## src/rtl/uart_regfile.sv

```systemverilog
// Register file behind the UART command FSM: config registers, status/event/counter
// registers and a two-write unlock key, with a one-cycle registered read port.
module uart_regfile #(
    parameter int         NUM_CFG     = 16,
    parameter logic [7:0] CFG_DEFAULT = 8'h00,
    parameter logic [7:0] ID_VAL      = 8'h5C,
    parameter logic       LOCK_RESET  = 1'b0
) (
    input  logic                 clk,
    input  logic                 reset,
    input  logic [7:0]           write_addr,
    input  logic [7:0]           write_data,
    input  logic                 write,
    input  logic [7:0]           read_addr,
    input  logic                 read,
    input  logic [7:0]           status_in,
    input  logic [7:0]           event_in,
    output logic [7:0]           read_data,
    output logic [NUM_CFG*8-1:0] cfg_bus,
    output logic                 cfg_changed,
    output logic                 locked
);

    typedef enum logic [1:0] {
        ST_UNLOCKED,
        ST_LOCKED,
        ST_KEY1
    } lock_t;

    localparam logic [8:0] CFG_END    = 9'(NUM_CFG);
    localparam logic [7:0] ADDR_STAT  = 8'hF0;
    localparam logic [7:0] ADDR_EVENT = 8'hF1;
    localparam logic [7:0] ADDR_WRCNT = 8'hF2;
    localparam logic [7:0] ADDR_LOCK  = 8'hF3;
    localparam logic [7:0] ADDR_REJ   = 8'hF4;
    localparam logic [7:0] ADDR_ID    = 8'hFF;
    localparam logic [7:0] KEY_LOCK   = 8'hC3;
    localparam logic [7:0] KEY_FIRST  = 8'hA5;
    localparam logic [7:0] KEY_SECOND = 8'h5A;

    logic [7:0] cfg [NUM_CFG];
    logic       write_q;
    logic [7:0] status_q;
    logic [7:0] event_q;
    logic [7:0] wr_count;
    logic [7:0] rej_count;
    lock_t      lock_state;
    lock_t      lock_next;
    logic       accept;
    logic       cfg_hit;
    logic [7:0] event_clr;
    logic [7:0] rd_val;

    function automatic logic [7:0] sat_inc8(input logic [7:0] v);
        return (v == 8'hFF) ? 8'hFF : v + 8'd1;
    endfunction

    assign accept    = write & ~write_q;
    assign cfg_hit   = ({1'b0, write_addr} < CFG_END);
    assign event_clr = (accept && write_addr == ADDR_EVENT) ? write_data : 8'h00;

    for (genvar g = 0; g < NUM_CFG; g++) begin : g_bus
        assign cfg_bus[8*g +: 8] = cfg[g];
    end

    // Any accepted write that is not the second key byte aborts a pending unlock.
    always_comb begin
        lock_next = lock_state;
        if (accept) begin
            if (write_addr == ADDR_LOCK) begin
                unique case (lock_state)
                    ST_UNLOCKED: lock_next = (write_data == KEY_LOCK)   ? ST_LOCKED   : ST_UNLOCKED;
                    ST_LOCKED:   lock_next = (write_data == KEY_FIRST)  ? ST_KEY1     : ST_LOCKED;
                    ST_KEY1:     lock_next = (write_data == KEY_SECOND) ? ST_UNLOCKED : ST_LOCKED;
                    default:     lock_next = ST_LOCKED;
                endcase
            end else if (lock_state == ST_KEY1) begin
                lock_next = ST_LOCKED;
            end
        end
    end

    always_comb begin
        rd_val = 8'h00;
        case (read_addr)
            ADDR_STAT:  rd_val = status_q;
            ADDR_EVENT: rd_val = event_q;
            ADDR_WRCNT: rd_val = wr_count;
            ADDR_LOCK:  rd_val = {7'b0, locked};
            ADDR_REJ:   rd_val = rej_count;
            ADDR_ID:    rd_val = ID_VAL;
            default:    rd_val = 8'h00;
        endcase
        for (int n = 0; n < NUM_CFG; n++) begin
            if (read_addr == 8'(n)) rd_val = cfg[n];
        end
    end

    always_ff @(posedge clk) begin
        if (reset) begin
            write_q     <= 1'b0;
            status_q    <= 8'h00;
            event_q     <= 8'h00;
            wr_count    <= 8'h00;
            rej_count   <= 8'h00;
            read_data   <= 8'h00;
            cfg_changed <= 1'b0;
            lock_state  <= LOCK_RESET ? ST_LOCKED : ST_UNLOCKED;
            locked      <= LOCK_RESET;
            for (int n = 0; n < NUM_CFG; n++) cfg[n] <= CFG_DEFAULT;
        end else begin
            write_q     <= write;
            status_q    <= status_in;
            cfg_changed <= 1'b0;
            lock_state  <= lock_next;
            locked      <= (lock_next != ST_UNLOCKED);
            // Set beats clear when an event lands in the same cycle as its W1C write.
            event_q     <= (event_q & ~event_clr) | event_in;
            if (read) read_data <= rd_val;
            if (accept && cfg_hit) begin
                if (locked) begin
                    rej_count <= sat_inc8(rej_count);
                end else begin
                    for (int n = 0; n < NUM_CFG; n++) begin
                        if (write_addr == 8'(n)) cfg[n] <= write_data;
                    end
                    wr_count    <= wr_count + 8'd1;
                    cfg_changed <= 1'b1;
                end
            end
            if (accept && write_addr == ADDR_REJ) rej_count <= 8'h00;
        end
    end

endmodule

```

## config.mk

```make
export PLATFORM = asap7
export DESIGN_NAME = uart_regfile
export DESIGN_NICKNAME = d
export VERILOG_FILES = /design/src/rtl/uart_regfile.sv
export SDC_FILE = /design/constraint.sdc
export NUM_CORES = 1
export LEC_CHECK = 0
export ABC_AREA = 0
export ABC_CLOCK_PERIOD_IN_PS = 360
export BUFFER_PORTS_ARGS = -buffer_cell BUFx2_ASAP7_75t_R
export CORE_AREA = 0.5 0.5 14.5 25.2
export CORNER = TC
export CTS_CLUSTER_DIAMETER = 50
export DETAILED_ROUTE_END_ITERATION = 6
export DIE_AREA = 0 0 15 25.7
export PLACE_DENSITY = 0.7
export SLEW_MARGIN = 30
export SYNTH_ARGS = -nofsm -noshare
export SYNTH_HDL_FRONTEND = slang
export SYNTH_SLANG_ARGS = --single-unit
```

## constraint.sdc

```tcl
# times in ps, capacitances in fF
create_clock -name clk -period 360 [get_ports clk]
set_input_delay 72 -clock clk [delete_from_list [all_inputs] [get_ports clk]]
set_output_delay 72 -clock clk [all_outputs]
set_load 10 [all_outputs]
```

==> results of run 1 <==
==> through the flow <==
| step | TNS, ps | worst slack (ps) | hold slack, ps | power, mW | util, % |
|---|---|---|---|---|---|
| after detailed placement | -49.5 | -8.50 | 62.4 | 0.702 | 43.7 |
| after global routing | 0 | 42.2 | 6.43 | 1.43 | 46.2 |
| after floorplan | -11.5 | -11.5 | 57.9 | 0.673 | - |
| after CTS | 0 | 53.5 | 5.24 | 1.41 | 46.2 |
| after global placement | -5.34 | -1.81 | 61.8 | 0.702 | 43.7 |
| final | 0 | 52.2 | 9.99 | 1.41 | 46.2 |
==> Yosys cell counts (5+ instances only) <==
cell type  count  area (um2)
AND2x2        37        3.24
AND3x1        19        1.66
AND4x1        16        1.63
AO21x1       124        10.8
AO221x1       10        1.46
AO22x1         6       0.787
AO32x1        15        1.75
AOI21x1       25        2.92
BUFx2         84        6.12
DFFHQNx1     173        50.4
INVx1        210        9.19
NAND2x1       77        6.74
NOR2x1        15        1.31
NOR3x1        26        4.17
OA211x2       69        8.05
OA21x2        37        3.78
OA222x2        5       0.875
OA22x2         7        1.02
OR2x2         14        1.22
OR3x1         86        7.52
OR4x1         16        1.63
XNOR2x2        5       0.802
==> kinds of logic after synthesis <==
family          share of synthesized area (%)
simple gates                             22.8
xor+xnor                                0.852
compound gates                           26.1
flops                                    38.3
buf+inv                                  12.0
==> layout by cell type, fill, tap and decap left out, types with 37 or more instances in the layout <==
master and count:
BUFx2 182, BUFx3 37, AND2x2 37, OA211x2 69
OA21x2 37, INVx1 208, DFFHQNx1 173, NAND2x1 77
AO21x1 124, OR3x1 86
==> layout make-up <==
| type | instances | area (um2) |
|---|---|---|
| timing repair buffer | 237 | 19.3 |
| fill | 1787 | 184 |
| clock buffer | 29 | 8.08 |
| tap | 182 | 5.31 |
| sequential | 173 | 50.4 |
| clock inverter | 3 | 0.262 |
| inverter | 210 | 9.21 |
| multi-input combinational | 637 | 65.4 |
==> sequential cells by signal, indices dropped and copies added (netlist names) <==
register and cells:
locked 1, lock_state 2, event_q 8, read_data 8, status_q 8, wr_count 8, cfg_changed 1, cfg 128
write_q 1, rej_count 8
==> metal layers <==
metal  up-vias  track usage [%]
M1        4074                -
M2        5877             25.5
M6           0                0
M5           0             2.90
M7           -                0
M3         798             25.5
M4         103             2.76
==> critical path: stages (launching register included) <==
cell	delay, ps
DFFHQNx1	66
INVx2	16
OR3x2	40
BUFx6f	22
NOR2x2	9
AND3x1	33
AND2x2	55
NOR3x1	31
AO21x1	28
==> final timing paths <==
kind / cells after the start / endpoint / slack, ps
setup / recovery: 8 / cfg[0][45] / 52
hold / removal: 2 / status_q[5] / 10
setup reg to reg: 8 / cfg[0][45] / 52
hold reg to reg: 1 / read_data[4] / 62
==> report_power, final <==
part | switching [mW] | total [mW] | internal, mW | leakage [nW]
clock network | 0.244 | 0.722 | 0.477 | 12.9
registers | 0.00418 | 0.582 | 0.578 | 38.0
logic | 0.0664 | 0.104 | 0.0379 | 112
total | 0.315 | 1.41 | 1.09 | 163
==> results.yml, run 1 <==
die:
  core_area_um2: 342
  die_x_um: 15
  placementRows: 91
  ios: 182
  dieHeight_um: 25.7
  start_util_pct: 38.5
  dieArea_um2: 386
grt:
  first_global_vias: 9714
  track_usage_pct: 11.7
  overflow: 0
  grt_pass1_wl_um: 5540
  grt_start_max_net_pins: 50
synth:
  synth_flop_cell: "DFFHQNx1"
  synth_area_um2: 132
  seq_area_frac_synth_pct: 38.3
  syn_avg_cell_area_um2: 0.119
  synthArstFlopShare_pct: 0
  netlist_instances: 1109
  synth.distinct_cells: 36
  synth.ff_latch_count: 173
  ys_warn_count: 1
  syn-num-nets: 1153
critical_path:
  cp-start-kind: "register"
  required_ps: 436
  r2r_start: "locked"
  end_kind: "register"
  worst-path-max-fanout: 16
  cp.arrival_ps: 383
  crit_start: "locked"
  path_class: "reg2reg"
sta:
  setup_viol: 0
  max_slew.worst_pin.slew_ps: 172
  clock_skew_ps: 11.6
  fmax_ghz: 3.25
  min_period_ps: 308
  hold_viol: 0
  max_slew_margin_pct: 46.2
  final_max_slew_viol_count: 0
  rsz0062_at_grt: "no"
  post-route-period-util_pct: 85.5
routing:
  drt_wl_total_um: 3800
  via_count: 10852
  m3_length_um: 2000
  vias_per_cell: 7.38
  drc: 0
  ant_nets: 0
  wl_per_cell_um: 2.59
  drtIter0Drc: 318
  wl_m2_um: 1340
  wl_m4_um: 360
  top_layer: "M5"
  dr.pass1.iters: 4
clocking:
  cts_made_buffers: 17
  cts.sinks: 173
  cts_max_level: 4
  cts_tree: "built"
  clock_latency_ps: 85
  cts.clk_slew.worst_paths_ps: 13
  clockRootBuffer: "BUFx8"
  hold_buffers: 0
  clockBufferDepth: 2
  cts-resized-gates: 0
  post_cts.repair.setup_buffers: 0
worst_hold_path:
  hold_start: "status_in[5]"
  hold_path_class: "in2reg"
finish:
  final_cell_area_um2: 158
  layout.nets: 1320
  layout-drive-gt1-share_pct: 35.4
  syn_to_final_growth_pct: 20.0
  final_cells: 1471
  diodes: 0
power:
  vdd_drop_max_mv: 3.97
  power.density_nw_per_um2: 8910
  p_leak_nw: 163
outcome:
  status: "completed"
placed_design:
  buffer_ports.inserted: 181
  hpwl_um: 2940
  place_congestion: 0.574
  placed_area_um2: 150
  place_inst: 1439
flow_run:
  cap_violations: 0
Power figures use the tool's default switching activity.
==> run 2: changes to the inputs <==
CELL_PAD_IN_SITES_DETAIL_PLACEMENT = 0   (was default)
CELL_PAD_IN_SITES_GLOBAL_PLACEMENT = 1   (was default)
PLACE_DENSITY = default   (was 0.7)
PLACE_DENSITY_LB_ADDON = 0.2   (was default)
==> run 2 against run 1 <==
Compared with the run above: cell area increased by 0.36%; largest power group unchanged; register-to-register slack got worse by 4 ps; worst setup slack got worse by 4.4 ps; sequential share of layout area down 0.11 points; flip-flop and latch count unchanged; combinational power hardly changed; clock skew shrank 2.0 ps; die area is the same.
==> results.yml, run 2 (same netlist as run 1, synthesis figures left out) <==
die:
  dieArea_um2: 386
  start_util_pct: 38.5
  core_area_um2: 342
  ios: 182
  dieHeight_um: 25.7
  die_x_um: 15
  placementRows: 91
outcome:
  status: "completed"
power:
  power_mw: 1.38
  seqPwrFrac_pct: 42.2
  p_leak_nw: 165
  p_clk_share_pct: 50.1
  swShare_pct: 22.3
  power.density_nw_per_um2: 8700
  vdd_drop_max_mv: 3.55
  power.switching_mw: 0.308
  combinationalPowerShare_pct: 7.7
  p_int_mw: 1.07
sta:
  max_slew.worst_pin.slew_ps: 162
  clock_skew_ps: 9.61
  finalSetupTns_ps: 0
  worst_slack_ps: 47.8
  whs_ps: 10.3
  min_period_ps: 312
  hold_viol: 0
  max_slew_margin_pct: 49.4
  setup_viol: 0
  rsz0062_at_grt: "no"
  fmax_ghz: 3.20
  post-route-period-util_pct: 86.7
  final_max_slew_viol_count: 0
clocking:
  cts.clk_slew.worst_paths_ps: 15
  clock_latency_ps: 84
  cts_tree: "built"
  cts_made_buffers: 17
  cts_max_level: 4
  cts-resized-gates: 0
  cts.sinks: 173
  post_cts.repair.setup_buffers: 0
  clockRootBuffer: "BUFx8"
  hold_buffers: 0
  clockBufferDepth: 2
grt:
  first_global_vias: 9553
  grt_start_max_net_pins: 44
  overflow: 0
  track_usage_pct: 12.2
  grt_pass1_wl_um: 5690
routing:
  via_count: 10738
  wl_per_cell_um: 2.65
  ant_nets: 0
  drc: 0
  vias_per_cell: 7.27
  drt_wl_total_um: 3920
  m3_length_um: 2060
  wl_m4_um: 292
  drtIter0Drc: 206
  wl_m2_um: 1480
  dr.pass1.iters: 4
worst_hold_path:
  hold_start: "status_in[1]"
  holdPathEnd: "status_q[1]"
  holdPathStages: 2
  hold_path_class: "in2reg"
critical_path:
  worstReg2RegEnd: "cfg[0][21]"
  required_ps: 430
  r2r_start: "locked"
  end_kind: "register"
  ff2ff_setup_slack_ps: 48
  cp-start-kind: "register"
  ff2ff_path_depth: 10
  worst-path-max-fanout: 16
  path_class: "reg2reg"
  cp.arrival_ps: 382
placed_design:
  place_inst: 1450
  hpwl_um: 2980
  buffer_ports.inserted: 181
  placed_area_um2: 151
  place_congestion: 0.570
  place_ws_ps: -9.68
finish:
  layout.nets: 1331
  top_register: "cfg"
  final_cell_area_um2: 159
  final_cells: 1478
  diodes: 0
  syn_to_final_growth_pct: 20.4
  layout_commonest_cell: "INVx1"
  largest_reg_flops: 128
  post-route-util_pct: 46.3
  final_cell_mix: "INVx1, BUFx2, DFFHQNx1"
  layout-drive-gt1-share_pct: 35.7
flow_run:
  cap_violations: 0
[run 2: cell count changes in the layout (fill, tap and decap cells not counted)]
cell,change
BUFx24,-1
BUFx10,+2
INVx6,-1
INVx3,-1
BUFx3,+8
BUFx6f,+3
BUFx4f,-3
[run 2: worst max path at each step]
stage | start | endpoint | slack [ps] | cells after the start
after floorplan | write_addr[5] | wr_count[7] | -11 | 8
after global placement | read_addr[5] | read_data[7] | -4 | 8
after detailed placement | read_addr[5] | read_data[7] | -10 | 8
after CTS | locked | cfg[0][31] | 49 | 10
after global routing | locked | cfg[0][1] | 37 | 9
final | locked | cfg[0][21] | 48 | 10
[run 2: final cells by class]
type	count	area (um2)
Fill cell	1881	184
Multi-Input combinational cell	637	65.4
Sequential cell	173	50.4
Timing Repair Buffer	248	20.4
Inverter	210	9.21
Clock buffer	27	7.70
Tap cell	182	5.31
Clock inverter	1	0.0729
[run 2: layer usage]
layer	part of all wire, %	vias to the layer above	GRT usage, %
M1	-	4092	-
M2	38	5926	26.7
M3	52	630	26.4
M4	7.5	90	3.12
M5	2.2	0	2.75
M6	0	0	0
M7	0	-	0
[run 2: critical path, cell delays in order, from the launching register on]
cell      delay, ps
DFFHQNx1         71
INVx2            14
OR3x2            36
BUFx3            23
BUFx3            27
NOR2x1           23
AND3x1           32
BUFx6f           25
OR3x1            20
INVx1             8
AO21x1           21
[run 2: power by group through the flow]
stage / registers (mW) / logic (mW) / clock network [mW]
2_1_floorplan: 0.597 / 0.0757 / 0
3_3_place_gp: 0.598 / 0.106 / 0
3_5_place_dp: 0.598 / 0.106 / 0
4_1_cts: 0.582 / 0.106 / 0.695
5_1_grt: 0.581 / 0.110 / 0.714
6_report: 0.582 / 0.106 / 0.691
==> run 3: changes to the inputs <==
ABC_AREA = 1   (was 0)
CORE_AREA = 0.8 0.8 14.7 25.1   (was 0.5 0.5 14.5 25.2)
DIE_AREA = 0 0 15.5 25.9   (was 0 0 15 25.7)
==> run 3 against run 2 <==
Compared with the run above: maximum frequency is 5.2% lower; count of clock-buffer cells in the layout is 4 lower; clock power down 9.7%; routed wire length is 1.1% lower; largest cell class unchanged; largest power group unchanged.
==> results.yml, run 3 <==
clocking:
  cts-resized-gates: 0
  clock_latency_ps: 82
  post_cts.repair.setup_buffers: 0
  cts_made_buffers: 17
  clockBufferDepth: 2
  clockRootBuffer: "BUFx8"
  cts_tree: "built"
  cts_max_level: 4
  cts.sinks: 173
  cts.clk_slew.worst_paths_ps: 13
  hold_buffers: 0
sta:
  max_slew_margin_pct: 51.4
  final_max_slew_viol_count: 0
  worst_slack_ps: 30.8
  min_period_ps: 329
  whs_ps: 10.8
  hold_viol: 0
  rsz0062_at_grt: "no"
  setup_viol: 0
  finalSetupTns_ps: 0
  fmax_ghz: 3.04
  max_slew.worst_pin.slew_ps: 156
  post-route-period-util_pct: 91.4
  clock_skew_ps: 9.42
synth:
  synthTopCellsByArea: "DFFHQNx1, NOR2x1, INVx1"
  yosysMostFrequentCell: "INVx1"
  yosysTopAreaCellShare_pct: 39.3
  seq_area_frac_synth_pct: 39.3
  netlist_instances: 1028
  syn-num-nets: 1072
  ys_warn_count: 1
  synth_flop_cell: "DFFHQNx1"
  syn_avg_cell_area_um2: 0.125
  synth_area_um2: 128
  yosys-top-cells-count: "INVx1, DFFHQNx1, NOR2x1"
  synth.distinct_cells: 38
  synth.ff_latch_count: 173
  synthArstFlopShare_pct: 0
  yosysTopAreaCell: "DFFHQNx1"
routing:
  dr.pass1.iters: 4
  wl_per_cell_um: 2.71
  drc: 0
  via_count: 9620
  vias_per_cell: 6.74
  drtIter0Drc: 159
  drt_wl_total_um: 3880
  ant_nets: 0
die:
  die_x_um: 15.5
  ios: 182
  dieArea_um2: 401
  core_area_um2: 333
  placementRows: 89
  dieHeight_um: 25.9
  start_util_pct: 38.5
critical_path:
  cp.arrival_ps: 402
  end_kind: "register"
  cp-start-kind: "register"
  slowest_stage: "OR5x1"
  path_class: "reg2reg"
  required_ps: 433
  critPathMaxStageDelay_ps: 57
  path_cells: "NAND2x1 > OR5x1 > INVx1 > AND5x1 > BUFx3 > AND3x4 > NOR2x2 > AO22x2"
  worst-path-max-fanout: 9
finish:
  largest_reg_flops: 128
  layout_commonest_cell: "BUFx2"
  syn_to_final_growth_pct: 20.9
  layout-drive-gt1-share_pct: 34.7
  layout.nets: 1282
  diodes: 0
  final_cells: 1428
  top_register: "cfg"
  final_cell_mix: "BUFx2, INVx1, DFFHQNx1"
power:
  vdd_drop_max_mv: 3.28
  power_mw: 1.34
  power.density_nw_per_um2: 8620
  p_leak_nw: 154
flow_run:
  cap_violations: 0
grt:
  overflow: 0
  track_usage_pct: 11.7
  first_global_vias: 9067
  grt_start_max_net_pins: 39
  grt_pass1_wl_um: 5540
placed_design:
  buffer_ports.inserted: 181
  hpwl_um: 3140
  place_ws_ps: -14.0
  place_congestion: 0.602
  place_inst: 1397
outcome:
  status: "completed"
worst_hold_path:
  hold_path_class: "in2reg"
[run 3: changes by cell type after synthesis, moves of 14 or more]
cell,change
INVx1,-28
NAND2x1,-23
OA211x2,-59
OAI21x1,+18
NOR2x1,+97
AO21x1,-39
BUFx2,-54
AO32x1,+25
OR3x1,-82
OR4x1,-14
NAND2x2,+14
AO22x2,+24
AOI21x1,+20
AND3x1,+21
[run 3: routing by layer]
layer | wire length (um) | global-route usage [%] | up-vias
M1 | - | - | 3799
M2 | 1320 | 22.0 | 5252
M3 | 2200 | 28.0 | 471
M4 | 255 | 3.04 | 98
M5 | 105 | 2.85 | 0
M6 | 0 | 0 | 0
M7 | 0 | 0 | -
[run 3: critical path: cells and delay by family (launching register included)]
| kind | cells | cell delay [ps] |
|---|---|---|
| flops | 1 | 52 |
| simple gates | 5 | 176 |
| compound gates | 1 | 39 |
| buf+inv | 2 | 49 |
[run 3: final cells by class]
class / instances / area [um2]
multi-input combinational: 619 / 65.2
clock inverter: 8 / 0.671
fill: 1768 / 178
sequential: 173 / 50.4
clock buffer: 23 / 6.28
timing repair buffer: 239 / 19.0
inverter: 188 / 8.35
tap: 178 / 5.19
[run 3: cells by family (layout without fill, tap and decap cells)]
family                    Yosys count  in the layout  share of synthesized area [%]
DFF                               173            173                           39.3
xor gates and xnor gates            5              5                          0.625
and+or+nand+nor                   328            328                           25.8
buffers and inverters             236            458                           9.87
AOI/OAI and AO/OA                 286            286                           24.4
[run 3: where the power goes]
| part | total (mW) | internal (mW) | switching [mW] | leakage, nW |
|---|---|---|---|---|
| sequential | 0.590 | 0.582 | 0.00801 | 38.2 |
| clock | 0.624 | 0.376 | 0.248 | 10.6 |
| combinational | 0.122 | 0.0383 | 0.0839 | 106 |
[run 3: path summary, 6_finish.rpt]
check,from,to,slack [ps],cells past startpoint
worst max register to register,write_q,cfg[0][51],31,8
worst min register to register,rej_count[7],rej_count[7],65,1
worst min-delay path,status_in[6],status_q[6],11,2
worst max-delay path,write_q,cfg[0][51],31,8
[run 3: through the flow]
| stage | util, % | area [um2] |
|---|---|---|
| after floorplan | - | 128 |
| after global placement | 44.4 | 148 |
| after detailed placement | 44.4 | 148 |
| after CTS | 46.5 | 155 |
| after global routing | 46.5 | 155 |
| final | 46.5 | 155 |
